===== src/rtl/reg_bank_load_ctrl.sv =====
// Loads a bank of falling-edge-captured registers from a shared single-word memory read port.
// One read is outstanding at a time; every output is driven straight from a rising-edge flop.
module reg_bank_load_ctrl #(
   parameter int NUM_REGS = 8,
   parameter int DATA_W   = 32,
   parameter int ADDR_W   = 16,
   parameter int STRIDE   = 1,
   parameter int IDX_W    = $clog2(NUM_REGS)
) (
   input  logic                CLK,
   input  logic                RST,
   input  logic                START,
   input  logic [ADDR_W-1:0]   BASE_ADDR,
   input  logic [IDX_W:0]      COUNT,
   output logic                MEM_REQ,
   output logic [ADDR_W-1:0]   MEM_ADDR,
   input  logic                MEM_GNT,
   input  logic                MEM_RVALID,
   input  logic [DATA_W-1:0]   MEM_RDATA,
   output logic [NUM_REGS-1:0] REG_EN,
   output logic [DATA_W-1:0]   REG_DIN,
   output logic                BUSY,
   output logic                DONE
);

   localparam int CW = IDX_W + 1;

   typedef enum logic [2:0] {
      S_IDLE  = 3'd0,
      S_REQ   = 3'd1,
      S_WAIT  = 3'd2,
      S_WRITE = 3'd3,
      S_FIN   = 3'd4
   } state_t;

   state_t              state_q, state_d;
   logic [CW-1:0]       idx_q, idx_d;
   logic [CW-1:0]       cnt_q, cnt_d;
   logic [ADDR_W-1:0]   ptr_q, ptr_d;
   logic [DATA_W-1:0]   din_q, din_d;
   logic                req_q, req_d;
   logic [ADDR_W-1:0]   addr_q, addr_d;
   logic [NUM_REGS-1:0] en_q, en_d;
   logic                busy_q, busy_d;
   logic                done_q, done_d;
   logic [CW-1:0]       cnt_clamp_s;

   function automatic logic [NUM_REGS-1:0] onehot(input logic [CW-1:0] idx);
      logic [NUM_REGS-1:0] v;
      v = '0;
      for (int i = 0; i < NUM_REGS; i++) begin
         v[i] = (idx == CW'(i));
      end
      return v;
   endfunction

   assign cnt_clamp_s = (COUNT > CW'(NUM_REGS)) ? CW'(NUM_REGS) : COUNT;

   // Next-state, datapath and next-output decode.
   always_comb begin
      state_d = state_q;
      idx_d   = idx_q;
      cnt_d   = cnt_q;
      ptr_d   = ptr_q;
      din_d   = din_q;
      case (state_q)
         S_IDLE: begin
            if (START) begin
               if (cnt_clamp_s == {CW{1'b0}}) begin
                  state_d = S_FIN;
               end else begin
                  state_d = S_REQ;
                  cnt_d   = cnt_clamp_s;
                  idx_d   = {CW{1'b0}};
                  ptr_d   = BASE_ADDR;
               end
            end else begin
               state_d = S_IDLE;
            end
         end
         S_REQ: begin
            if (MEM_GNT) begin
               state_d = S_WAIT;
            end else begin
               state_d = S_REQ;
            end
         end
         S_WAIT: begin
            if (MEM_RVALID) begin
               din_d   = MEM_RDATA;
               state_d = S_WRITE;
            end else begin
               state_d = S_WAIT;
            end
         end
         S_WRITE: begin
            idx_d = idx_q + CW'(1);
            ptr_d = ptr_q + ADDR_W'(STRIDE);
            if (idx_d == cnt_q) begin
               state_d = S_FIN;
            end else begin
               state_d = S_REQ;
            end
         end
         S_FIN: begin
            state_d = S_IDLE;
         end
         default: begin
            state_d = S_IDLE;
         end
      endcase

      // Outputs are decoded from the next state so they leave the flops aligned with it.
      req_d  = (state_d == S_REQ);
      addr_d = req_d ? ptr_d : {ADDR_W{1'b0}};
      en_d   = (state_d == S_WRITE) ? onehot(idx_q) : {NUM_REGS{1'b0}};
      busy_d = (state_d != S_IDLE);
      done_d = (state_d == S_FIN);
   end

   // State, datapath and output registers.
   always_ff @(posedge CLK or negedge RST) begin
      if (!RST) begin
         state_q <= S_IDLE;
         idx_q   <= '0;
         cnt_q   <= '0;
         ptr_q   <= '0;
         din_q   <= '0;
         req_q   <= 1'b0;
         addr_q  <= '0;
         en_q    <= '0;
         busy_q  <= 1'b0;
         done_q  <= 1'b0;
      end else begin
         state_q <= state_d;
         idx_q   <= idx_d;
         cnt_q   <= cnt_d;
         ptr_q   <= ptr_d;
         din_q   <= din_d;
         req_q   <= req_d;
         addr_q  <= addr_d;
         en_q    <= en_d;
         busy_q  <= busy_d;
         done_q  <= done_d;
      end
   end

   assign MEM_REQ  = req_q;
   assign MEM_ADDR = addr_q;
   assign REG_EN   = en_q;
   assign REG_DIN  = din_q;
   assign BUSY     = busy_q;
   assign DONE     = done_q;

endmodule


===== config.mk =====
export PLATFORM = ihp-sg13g2
export DESIGN_NAME = reg_bank_load_ctrl
export DESIGN_NICKNAME = d
export VERILOG_FILES = /design/src/rtl/reg_bank_load_ctrl.sv
export SDC_FILE = /design/constraint.sdc
export NUM_CORES = 1
export LEC_CHECK = 0
export ABC_AREA = 1
export BUFFER_PORTS_ARGS = -buffer_cell sg13g2_buf_4
export CELL_PAD_IN_SITES_DETAIL_PLACEMENT = 0
export CELL_PAD_IN_SITES_GLOBAL_PLACEMENT = 1
export CORE_ASPECT_RATIO = 0.7
export CORE_MARGIN = 35
export CORE_UTILIZATION = 42
export CTS_CLUSTER_SIZE = 4
export DETAILED_ROUTE_END_ITERATION = 12
export GPL_TIMING_DRIVEN = 0
export PLACE_DENSITY_LB_ADDON = 0.1
export SYNTH_ARGS = -nofsm -noshare
export SYNTH_HDL_FRONTEND = slang
export SYNTH_SLANG_ARGS = --single-unit

===== constraint.sdc =====
create_clock -name CLK -period 2.1 [get_ports CLK]
set_clock_uncertainty 0.1 [all_clocks]
set_input_delay 0.105 -clock CLK [delete_from_list [all_inputs] [get_ports CLK]]
set_output_delay 0.105 -clock CLK [all_outputs]
set_load 0.02 [all_outputs]

===== ihp-sg13g2_excerpts/config.mk =====
# Excerpt of ihp-sg13g2/config.mk
# A value set with ?= is a default, which the design's own settings replace.
export DONT_USE_CELLS += \
sg13g2_lgcp_1 \
sg13g2_sighold \
sg13g2_slgcp_1 \
sg13g2_dfrbp_2
export MIN_ROUTING_LAYER    ?= Metal2
export MAX_ROUTING_LAYER    ?= Metal5

===== ihp-sg13g2_excerpts/tech.lef =====
# Excerpt of ihp-sg13g2/lef/sg13g2_tech.lef
LAYER Metal2
  TYPE ROUTING ;
  DIRECTION VERTICAL ;
  PITCH 0.48 ;
  WIDTH 0.20 ;
END Metal2
LAYER Metal3
  TYPE ROUTING ;
  DIRECTION HORIZONTAL ;
  PITCH 0.42 ;
  WIDTH 0.20 ;
END Metal3
LAYER Metal4
  TYPE ROUTING ;
  DIRECTION VERTICAL ;
  PITCH 0.48 ;
  WIDTH 0.20 ;
END Metal4
LAYER Metal5
  TYPE ROUTING ;
  DIRECTION HORIZONTAL ;
  PITCH 0.42 ;
  WIDTH 0.20 ;
END Metal5
# Excerpt of ihp-sg13g2/lef/sg13g2_stdcell.lef
SITE CoreSite
  CLASS CORE ;
  SIZE 0.48 BY 3.78 ;
END CoreSite

===== ihp-sg13g2_excerpts/setRC.tcl =====
# Excerpt of ihp-sg13g2/setRC.tcl
# kohm/um and pF/um, for estimates until the routed wires are extracted.
set_layer_rc -layer Metal2 -resistance 2.53519E-03 -capacitance 1.69121E-04
set_layer_rc -layer Metal3 -resistance 1.54329E-03 -capacitance 1.82832E-04
set_layer_rc -layer Metal4 -resistance 6.31424E-04 -capacitance 1.66454E-04
set_layer_rc -layer Metal5 -resistance 6.84051E-04 -capacitance 8.57431E-05
set_wire_rc -signal -resistance 2.07259E-03 -capacitance 1.73072E-04
set_wire_rc -clock -resistance 2.48603E-03 -capacitance 1.44812E-04

===== ihp-sg13g2_excerpts/cells.lib =====
/* Parts of the Liberty data used for synthesis and timing (excerpt, values as in the source). It
   holds, for a selection of cell families, the type with the most instances after synthesis of the
   first run. Some cells of the worst setup path after synthesis of the first run are included. Some
   of that path's arcs have their delay table, with only the index points near the path's slews and
   loads. Everything else is left out. */
/* ihp-sg13g2/lib/sg13g2_stdcell_typ_1p20V_25C.lib */
library (sg13g2_stdcell_typ_1p20V_25C) {
  delay_model : table_lookup;
  capacitive_load_unit (1,pf);
  leakage_power_unit : "1pW";
  time_unit : "1ns";
  voltage_unit : "1V";
  nom_temperature : 25;
  nom_voltage : 1.2;
  operating_conditions (sg13g2_stdcell_typ_1p20V_25C) {
    process : 1;
    temperature : 25;
    voltage : 1.2;
  }
  lu_table_template (TIMING_DELAY_7x7ds1) {
    variable_1 : input_net_transition;
    variable_2 : total_output_net_capacitance;
  }
  cell (sg13g2_a21oi_1) {
    area : 9.072;
    pin (Y) {
      direction : "output";
      function : "!((A1*A2)+B1)";
      timing () {
        related_pin : "A1";
        timing_sense : negative_unate;
        timing_type : combinational;
        cell_rise (TIMING_DELAY_7x7ds1) {
          index_1 ("0.0186, 0.0966, 0.174");
          index_2 ("0.001, 0.0234, 0.039");
          values ( \
            "0.0469102, 0.178703, 0.268736", \
            "0.0726478, 0.211162, 0.301619", \
            "0.0867366, 0.238452, 0.33006" \
          );
        }
      }
    }
    pin (A1) {
      direction : "input";
      capacitance : 0.00301392;
    }
    pin (A2) {
      direction : "input";
      capacitance : 0.00304949;
    }
    pin (B1) {
      direction : "input";
      capacitance : 0.00287829;
    }
  }
  cell (sg13g2_dfrbpq_1) {
    area : 48.9888;
    cell_leakage_power : 510.516;
    pin (Q) {
      direction : "output";
      function : "IQ";
      timing () {
        related_pin : "CLK";
        timing_sense : non_unate;
        timing_type : rising_edge;
        cell_rise (TIMING_DELAY_7x7ds1) {
          index_1 ("0.0186, 0.0966, 0.174");
          index_2 ("0.039, 0.0648");
          values ( \
            "0.264872, 0.336742", \
            "0.303134, 0.374646", \
            "0.328671, 0.400172" \
          );
        }
      }
    }
    pin (CLK) {
      direction : "input";
      capacitance : 0.00276968;
    }
    pin (D) {
      direction : "input";
      capacitance : 0.00141962;
    }
    pin (RESET_B) {
      direction : "input";
      capacitance : 0.00508666;
    }
    ff (IQ,IQN) {
      clear : "RESET_B'";
      clocked_on : "CLK";
      next_state : "D";
    }
  }
  cell (sg13g2_inv_1) {
    area : 5.4432;
    cell_leakage_power : 63.0032;
    pin (Y) {
      direction : "output";
      function : "!(A)";
    }
    pin (A) {
      direction : "input";
      capacitance : 0.00286745;
    }
  }
  cell (sg13g2_inv_16) {
    area : 34.4736;
    pin (Y) {
      direction : "output";
      function : "!(A)";
      timing () {
        related_pin : "A";
        timing_sense : negative_unate;
        timing_type : combinational;
        cell_fall (TIMING_DELAY_7x7ds1) {
          index_1 ("0.0966, 0.174, 0.3294");
          index_2 ("0.001, 0.3744");
          values ( \
            "0.0346355, 0.121172", \
            "0.0426883, 0.155225", \
            "0.0527701, 0.206265" \
          );
        }
      }
    }
    pin (A) {
      direction : "input";
      capacitance : 0.0435406;
    }
  }
  cell (sg13g2_mux2_1) {
    area : 18.144;
    cell_leakage_power : 246.339;
    pin (X) {
      direction : "output";
      function : "(!S*A0)+(S*A1)";
    }
    pin (A0) {
      direction : "input";
      capacitance : 0.00278055;
    }
    pin (A1) {
      direction : "input";
      capacitance : 0.00288461;
    }
    pin (S) {
      direction : "input";
      capacitance : 0.00505031;
    }
  }
  cell (sg13g2_nand2_1) {
    area : 7.2576;
    cell_leakage_power : 81.2456;
    pin (Y) {
      direction : "output";
      function : "!(A*B)";
    }
    pin (A) {
      direction : "input";
      capacitance : 0.00288593;
    }
    pin (B) {
      direction : "input";
      capacitance : 0.00297812;
    }
  }
  cell (sg13g2_nand2_2) {
    area : 10.8864;
    pin (Y) {
      direction : "output";
      function : "!(A*B)";
      timing () {
        related_pin : "A";
        timing_sense : negative_unate;
        timing_type : combinational;
        cell_fall (TIMING_DELAY_7x7ds1) {
          index_1 ("0.0966, 0.174, 0.3294");
          index_2 ("0.001, 0.0468, 0.078");
          values ( \
            "0.0486642, 0.169885, 0.237191", \
            "0.0604594, 0.205843, 0.277278", \
            "0.0763355, 0.262417, 0.345925" \
          );
        }
      }
    }
    pin (A) {
      direction : "input";
      capacitance : 0.00559162;
    }
    pin (B) {
      direction : "input";
      capacitance : 0.00571313;
    }
  }
  cell (sg13g2_nand3_1) {
    area : 9.072;
    pin (Y) {
      direction : "output";
      function : "!(A*B*C)";
      timing () {
        related_pin : "A";
        timing_sense : negative_unate;
        timing_type : combinational;
        cell_fall (TIMING_DELAY_7x7ds1) {
          index_1 ("0.0186, 0.0966, 0.174");
          index_2 ("0.001, 0.0234, 0.039");
          values ( \
            "0.0439296, 0.180243, 0.273306", \
            "0.0694206, 0.217081, 0.310674", \
            "0.0856332, 0.252329, 0.347774" \
          );
        }
      }
    }
    pin (A) {
      direction : "input";
      capacitance : 0.00287977;
    }
    pin (B) {
      direction : "input";
      capacitance : 0.00300949;
    }
    pin (C) {
      direction : "input";
      capacitance : 0.00297917;
    }
  }
  cell (sg13g2_nor3_2) {
    area : 16.3296;
    pin (Y) {
      direction : "output";
      function : "!(A+B+C)";
      timing () {
        related_pin : "A";
        timing_sense : negative_unate;
        timing_type : combinational;
        cell_rise (TIMING_DELAY_7x7ds1) {
          index_1 ("0.0186, 0.0966");
          index_2 ("0.001, 0.0468");
          values ( \
            "0.0698204, 0.274513", \
            "0.0948904, 0.301871" \
          );
        }
      }
    }
    pin (A) {
      direction : "input";
      capacitance : 0.00575969;
    }
    pin (B) {
      direction : "input";
      capacitance : 0.0057518;
    }
    pin (C) {
      direction : "input";
      capacitance : 0.00557185;
    }
  }
}

# Word-level counts from Yosys, hierarchy flattened
# Cells that the tools add are included.
# Widths: inputs -> output; s select.
# word_totals
reg_bits,86
mem_bits_ro,0
latch_bits,0
mem_bits_rw,0
memories,0
output_inout_bits,59
elab_cells,53
# op_classes
mul,0
reduce_logical,8
n_div,0
bitwise_logic,1
magnitude_cmp,1
shifts,0
add_sub_neg,2
n_mux,15
eq_ne,16
# op_table
op,count
$mux 16,3
$pmux 16 s2,1
$add 16x1->16 const B,1
$eq 4x3->1 const B,4
$mux 4,3
$pmux 3 s4,1
$eq 3x2->1 const B,3
$mux 3,3
$eq 4x2->1 const B,2
$logic_not 4->1,2
$mux 8,1
$pmux 4 s2,1
$eq 3x1->1 const B,2
$reduce_and 3->1,2
$add 4x1->4 const B,1
$eq 4x1->1 const B,1
$eq 4x4->1,1
$gt 4x4->1 const B,1
$ne 2x2->1 const B,2
$eq 3x3->1 const B,1
$logic_not 3->1,1
$reduce_bool 3->1,1
$mux 2,1
$reduce_and 2->1,1
3 further kinds,3

# Logic depth before layout (Yosys ltp)
# Gate-level depths: netlist of the first run.
# depth
word_depth,8
ltp_mapped,11
mapped_depth_nobuf,10

# Worst setup path after synthesis of the first run
# Ideal clock, no wire load.
# synth_timing
path_kind,reg2reg
startpoint,reg ptr_q[2]
endpoint,"reg addr_q[15], in the netlist MEM_ADDR[15]"
slack_ns,0.476
required_ns,1.874
path_stages_with_launch,11
setup_ns,0.126
t_arrival_ns,1.398
cell_sequence,dfrbpq_1 -> inv_16 -> nor3_2 -> nand4_1 -> nor3_2 -> nand4_1 -> nor3_2 -> nand2_2 -> nand2_2 -> nand3_1 -> a21oi_1
# synth_between
elab_chain_len,3
# synth_rtl
element,line,text
start: declaration,39,"logic [ADDR_W-1:0] ptr_q, ptr_d;"
start signal: assignment,138,ptr_q <= ptr_d;
$add 16x1->16,98,ptr_d = ptr_q + ADDR_W'(STRIDE);
$pmux 16 s2,66,case (state_q)
$mux 16,115,addr_d = req_d ? ptr_d : {ADDR_W{1'b0}};
named net addr_d[15],42,"logic [ADDR_W-1:0] addr_q, addr_d;"
end signal: assignment,141,addr_q <= addr_d;
end: declaration,42,
# The timed path passes the listed nets, and every way through them passes these cells.
# A chain may end at the register's enable or synchronous reset.

# Worst setup path in the final report of the first run
# layout_timing
startpoint,in START
endpoint,"reg addr_q[2], in the netlist MEM_ADDR[2]"
# layout_lines
element,line,text
start: declaration,12,"input logic START,"
$mux 16,68,if (START) begin
$pmux 16 s2,66,
named net ptr_d[2],39,
$mux 16,115,
named net addr_d[2],42,
# The timed path passes the listed nets, and every way through them passes these cells.

# Use of the excerpt's cells after synthesis of the first run
# synth_cell_usage
cell,count,total_area_um2
dfrbpq_1,85,4164.0
nand2_1,35,254.0
mux2_1,32,580.6
inv_1,26,141.5
nand3_1,14,127.0
a21oi_1,7,63.5
nand2_2,4,43.5
nor3_2,3,49.0
inv_16,1,34.5
types not in the excerpt (18),99,973.8
total,306,6431.5

# Cell delays on the worst setup path before layout of the first run
# Ideal clock, no wire load.
# synth_launch
path_kind,reg2reg
launch_clock_arrival_ns,0.0000
# synth_arcs
cell,arc,edges,input_transition_ns,output_load_pF,cell_delay_ns
dfrbpq_1,CLK to Q,rise to rise,0.0000,0.0443,0.2706
inv_16,A to Y,rise to fall,0.1869,0.0150,0.0479
nor3_2,A to Y,fall to rise,0.0345,0.0123,0.1257
nand4_1,A to Y,rise to fall,0.1174,0.0137,0.1960
nor3_2,C to Y,fall to rise,0.1912,0.0147,0.1561
nand4_1,A to Y,rise to fall,0.1488,0.0140,0.2095
nor3_2,C to Y,fall to rise,0.1984,0.0115,0.1410
nand2_2,A to Y,rise to fall,0.1316,0.0084,0.0754
nand2_2,A to Y,fall to rise,0.0562,0.0029,0.0326
nand3_1,A to Y,rise to fall,0.0239,0.0059,0.0756
a21oi_1,A1 to Y,fall to rise,0.0741,0.0014,0.0677
# synth_capture
t_arrival_ns,1.3982
required_ns,1.8745
slack_ns,0.4763

==> qor.yml, run 1 <==
critical_path:
  crit_fanout: 8
  cp-startpoint: "START"
  regToRegSetupSlack_ns: 0.19
  crit_type: "input pin to flip-flop"
  r2r-end: "MEM_ADDR[5]"
  r2r_start: "idx_q[1]"
  crit_path_end_kind: "flip-flop"
  required_ns: 2.18
  cp.arrival_ns: 2.00
  critPathLaunchType: "input pin"
  ff2ff_path_depth: 12
power:
  p_comb_frac: 0.285
  p_int_mw: 5.269
  seq_power_share: 0.476
  pwr-share-clk: 0.239
  irDropWorstVdd_v: 0.01326
  switching_share: 0.2450
  finalPower_mw: 6.979
  p_switching_mw: 1.709
  power.density_mw_per_mm2: 694.8
  power_leakage_nw: 384.3
clock_network:
  cts_root_buffer: "buf_8"
  clock_latency_ns: 0.30
  clock_sinks: 85
  cts_tree: "built"
  htreeDepth: 4
  clk_pin_slew_ns: 0.03
  cts_buffers: 17
  cts_max_path_buffers: 2
drt:
  via_count: 2916
  drc: 0
  dr.pass1.iters: 4
  totalWireLength_um: 15990
  routedWlPerCell_um: 29.95
  drt_iter0_markers: 97
  ant_nets: 0
  vias_per_cell: 5.461
finish:
  stdcell_count: 534
  final_nets: 582
  num_antenna_cells: 0
  drive_gt1_frac: 0.2734
  area_growth_pct: 56.16
  fillers: 644
timing:
  layout_setup_ws_ns: 0.1789
  final_max_slew_viol_count: 0
  max_freq_mhz: 520.5
  fin_setup_tns_ns: 0
  tightest_slew_ns: 0.5681
  hold_viol_final: 0
  drv_fanout: 1
  min_period_ns: 1.921
  hold_slack_ns: 0.03317
  setup_viol: 0
  finalCritPeriodShare: 0.9148
  rsz0062_at_grt: "false"
  relSlewSlack: 0.7734
floorplanning:
  die_w_um: 217.9
  fp-row-count: 26
  initial_core_util: 0.4427
  num_io_pins: 116
  tap_cells: 0
  core_region_area_mm2: 0.01453
  fp.dieH_um: 173.5
  die-area_mm2: 0.03782
placed_design:
  dp_hpwl_um: 12400
  place_inst: 446
  pre_cts_ws_ns: 0.1367
  portBuffers: 115
  gp_congestion: 0.5314
synth:
  synth_top_area_share: 0.6474
  synth_common_cells: "dfrbpq_1, nand2_1, mux2_1"
  synth.largest_area_cell: "dfrbpq_1"
  ys_types: 27
  ys_warn_count: 1
  syn_area_mm2: 0.006432
  synthTopCellsByArea: "dfrbpq_1, mux2_1, nand2_1"
  synth_seq_cells: 85
  syn_inst: 306
  yosysMostFrequentCell: "dfrbpq_1"
  ys.flop_type: "dfrbpq_1"
  avgSynthCellArea_um2: 21.02
  syn_nets: 363
  ys_seq_area_frac: 0.6474
global_routing:
  overflow: 0
  grt_usage: 0.05735
  grt_pass1_vias: 3191
  grt_max_degree: 17
  grt_antenna_before_repair: 0
  grt_pass1_wl_um: 24000
status:
  status: "finished, violations left"
  violations: "max-fanout violations"
flow_run:
  drv_cap: 0
hold_path:
  holdCritPathClass: "input pin to asynchronous set/reset pin"
routing by layer:
layer / track usage / wire length (um)
Metal5: 0 / 0
Metal4: 0 / 147
Metal3: 0.09189 / 7074
Metal2: 0.1424 / 8772
power by group through the flow:
stage / Sequential [mW] / Clock, mW / Combinational [mW]
2_1_floorplan: 3.52 / 0 / 0.853
3_3_place_gp: 3.33 / 0 / 1.88
3_5_place_dp: 3.34 / 0 / 1.94
4_1_cts: 3.32 / 1.69 / 2.02
5_1_grt: 3.37 / 1.75 / 2.18
6_report: 3.32 / 1.67 / 1.99
worst max-delay path by stage:
stage / slack, ns / cells after the start / end
final: 0.18 / 13 / MEM_ADDR[2]
after global routing: 0.007 / 12 / MEM_ADDR[8]
after CTS: 0.1 / 12 / MEM_ADDR[5]
after detailed placement: 0.14 / 12 / MEM_ADDR[9]
after global placement: 0.26 / 10 / MEM_ADDR[14]
after floorplan: 0.48 / 10 / MEM_ADDR[15]
logic make-up after synthesis:
logic type	share of synthesized area
and+or+nand+nor	0.1490
xor gates and xnor gates	0.01354
AOI/OAI and AO/OA	0.05324
DFF	0.6474
buffers and inverters	0.04655
muxes	0.09028
critical path, cell delays in order:
cell and delay [ns]:
dlygate4sd3_1 0.36, buf_4 0.09, nand2_1 0.05, nor3_1 0.18, nand2_1 0.20, inv_1 0.08
buf_1 0.10, buf_1 0.19, buf_4 0.16, buf_1 0.20, a22oi_1 0.10, o21ai_1 0.07
nor2b_1 0.12
sequential cells by signal (all words and copies together) (netlist names):
signal,cells
REG_DIN,32
MEM_ADDR,16
ptr_q,16
REG_EN,8
cnt_q,4
idx_q,4
state_q,2
BUSY,1
DONE,1
MEM_REQ,1
cell type report:
cell class / count / area (um2) / area share
Buffer: 11 / 112.5 / 0.01120
Clock inverter: 11 / 59.88 / 0.005961
Sequential cell: 85 / 4164 / 0.4146
Multi-Input combinational cell: 182 / 1969 / 0.1960
Inverter: 28 / 186.9 / 0.01861
Clock buffer: 17 / 749.3 / 0.07460
Timing Repair Buffer: 200 / 2803 / 0.2791
cell usage in the layout, fill, tap and decap left out, drive strengths merged:
cell type / synthesis / final
and2: 1 / 1
dfrbpq: 85 / 85
nand4: 4 / 4
nand2: 39 / 39
xor2: 1 / 1
o21ai: 14 / 14
a22oi: 14 / 14
a21oi: 7 / 7
xnor2: 5 / 5
or3: 1 / 1
nor4: 6 / 6
mux2: 32 / 32
dlygate4sd3: 0 / 57
nor2b: 12 / 12
nor3: 11 / 11
inv: 28 / 39
nand2b: 8 / 8
nand3: 14 / 14
buf: 11 / 171
nor2: 13 / 13
stage by stage:
stage                 util  area, um2
floorplan                -       6432
global placement    0.5576       8101
detailed placement  0.5701       8283
CTS                 0.6898      10020
global route        0.6913      10040
finish              0.6913      10040
what timing repair did:
action | in CTS | in global routing
setup endpoints to repair | 0 | 8
endpoints found under the hold margin | 61 | 0
resized for setup | 0 | 0
hold buffers | 57 | 0
setup buffers | 0 | 3
Note: power is estimated with default switching activity, not from simulation.
==> run 2, diff against run 1 <==
Clock period 2.1 ns to 2.05 ns, I/O delays scaled along.
==> run 2 against run 1 <==
Effect of this change: the flow still finishes with violations (max-fanout violations); setup slack improved by 0.011 ns; critical path type is now flip-flop to flip-flop; utilization rose by 0.20 points; combinational power rose by 3%; largest power group unchanged.
==> qor.yml, run 2 (synthesized netlist as in run 1, its figures left out) <==
critical_path:
  crit_fanout: 8
  critPathLaunchType: "flip-flop"
  required_ns: 2.13
  crit_path_end_kind: "flip-flop"
  cp.arrival_ns: 1.94
  crit_type: "flip-flop to flip-flop"
placed_design:
  dp_hpwl_um: 12400
  gp_congestion: 0.5314
  portBuffers: 115
global_routing:
  grt_antenna_before_repair: 0
  grt.busiest_layer: "Metal2"
  grt_use_metal2: 0.1424
  grt_use_metal4: 0
  overflow: 0
  grt_max_degree: 17
  grt_pass1_wl_um: 24000
  grtUsagemetal3: 0.09189
  grt_usage: 0.05735
  grt_pass1_vias: 3191
status:
  violations: "max-fanout violations"
  status: "finished, violations left"
drt:
  vias_per_cell: 5.485
  ant_nets: 0
  routedWlPerCell_um: 29.90
  drc: 0
  metal3_length_um: 7095
  drt_iter0_markers: 102
  dr.pass1.iters: 4
  wl_metal4_um: 151
  totalWireLength_um: 16030
  via_count: 2940
  wirelength_metal2_um: 8779
clock_network:
  htreeDepth: 4
  clock_sinks: 85
  cts_root_buffer: "buf_8"
  cts_max_path_buffers: 2
  clk_pin_slew_ns: 0.03
  clock_latency_ns: 0.30
  cts_buffers: 17
  cts_tree: "built"
hold_path:
  holdCritPathClass: "input pin to asynchronous set/reset pin"
finish:
  num_antenna_cells: 0
  post-route-util: 0.6933
  fillers: 641
  mostFrequentLayoutCell: "buf_4"
  mostFrequentLayoutCells: "buf_4, dfrbpq_1, dlygate4sd3_1"
  largest_reg_flops: 32
  area_growth_pct: 56.61
  drive_gt1_frac: 0.2799
  final_nets: 584
timing:
  drv_fanout: 1
  min_period_ns: 1.860
  tightest_slew_ns: 0.3822
  final_max_slew_viol_count: 0
  relSlewSlack: 0.8476
  max_freq_mhz: 537.7
  fin_setup_tns_ns: 0
  setup_viol: 0
  rsz0062_at_grt: "false"
  hold_viol_final: 0
  finalCritPeriodShare: 0.9073
floorplanning:
  fp-row-count: 26
  num_io_pins: 116
  tap_cells: 0
  fp.dieH_um: 173.5
  initial_core_util: 0.4427
  die_w_um: 217.9
  core_region_area_mm2: 0.01453
  die-area_mm2: 0.03782
power:
  irDropWorstVdd_v: 0.01362
  power_leakage_nw: 383.2
  power.density_mw_per_mm2: 710.5
  finalPower_mw: 7.157
flow_run:
  drv_cap: 0
==> run 2: cell types whose count changed in the layout (fill, tap and decap cells not counted) <==
cell | before | now
nor3_2 | 3 | 4
nand2_1 | 35 | 34
nor3_1 | 8 | 7
buf_2 | 1 | 3
nand2_2 | 4 | 5
==> run 2: repair_timing <==
| item | in CTS | in global routing |
|---|---|---|
| hold endpoints to repair | 63 | 0 |
| hold buffers | 57 | 0 |
| setup endpoints to repair | 0 | 12 |
| resized for setup | 0 | 3 |
| setup buffers | 0 | 5 |
==> run 2: worst paths after layout <==
path / from / slack (ns) / depth (start not counted) / to
setup / recovery: state_q[0] / 0.19 / 12 / MEM_ADDR[2]
hold / removal: RST / 0.03 / 2 / REG_DIN[6]
setup reg to reg: state_q[0] / 0.19 / 12 / MEM_ADDR[2]
hold reg to reg: cnt_q[0] / 0.20 / 2 / cnt_q[0]
max in group asynchronous: RST / 1.24 / 4 / REG_EN[4]
min in group CLK: MEM_RVALID / 0.08 / 4 / REG_EN[0]
==> run 2: cell type report <==
class                      count  area (um2)  area share
sequential                    85        4164      0.4134
timing repair buffer         202        2821      0.2801
multi-input combinational    182        1980      0.1965
clock buffer                  17       749.3     0.07439
inverter                      28       186.9     0.01855
buffer                        11       112.5     0.01117
clock inverter                11       59.88    0.005944
==> run 2: metal layers <==
layer,up-vias,part of all wire
Metal4,0,0.0094
Metal2,1361,0.55
Metal3,26,0.44
Metal5,-,0
Metal1,1553,-
==> run 2: stage by stage <==
step           cells  hold slack (ns)  instance area [um2]  setup WS (ns)
3_3_place_gp     421           0.1753                 8101         0.2108
4_1_cts          531          0.03572                10020        0.04757
2_1_floorplan    306          0.09951                 6432         0.4263
6_report         536          0.03095                10070         0.1901
5_1_grt          536          0.05972                10070        0.02700
3_5_place_dp     446           0.1781                 8283        0.08673
==> run 2: worst max-delay path, stage by stage (launching register included) <==
cell and delay [ns]:
dfrbpq_1 0.18, inv_1 0.07, nand2_1 0.06, nor3_1 0.19, nand2_2 0.14, inv_1 0.06
buf_1 0.09, buf_1 0.19, buf_4 0.16, buf_1 0.20, a22oi_1 0.10, o21ai_1 0.07
nor2b_1 0.12
==> run 2: where the power goes <==
part           internal [mW]  total, mW  switching (mW)
Combinational           1.05       2.04           0.990
Clock                   1.18       1.71           0.524
Sequential              3.16       3.41           0.241
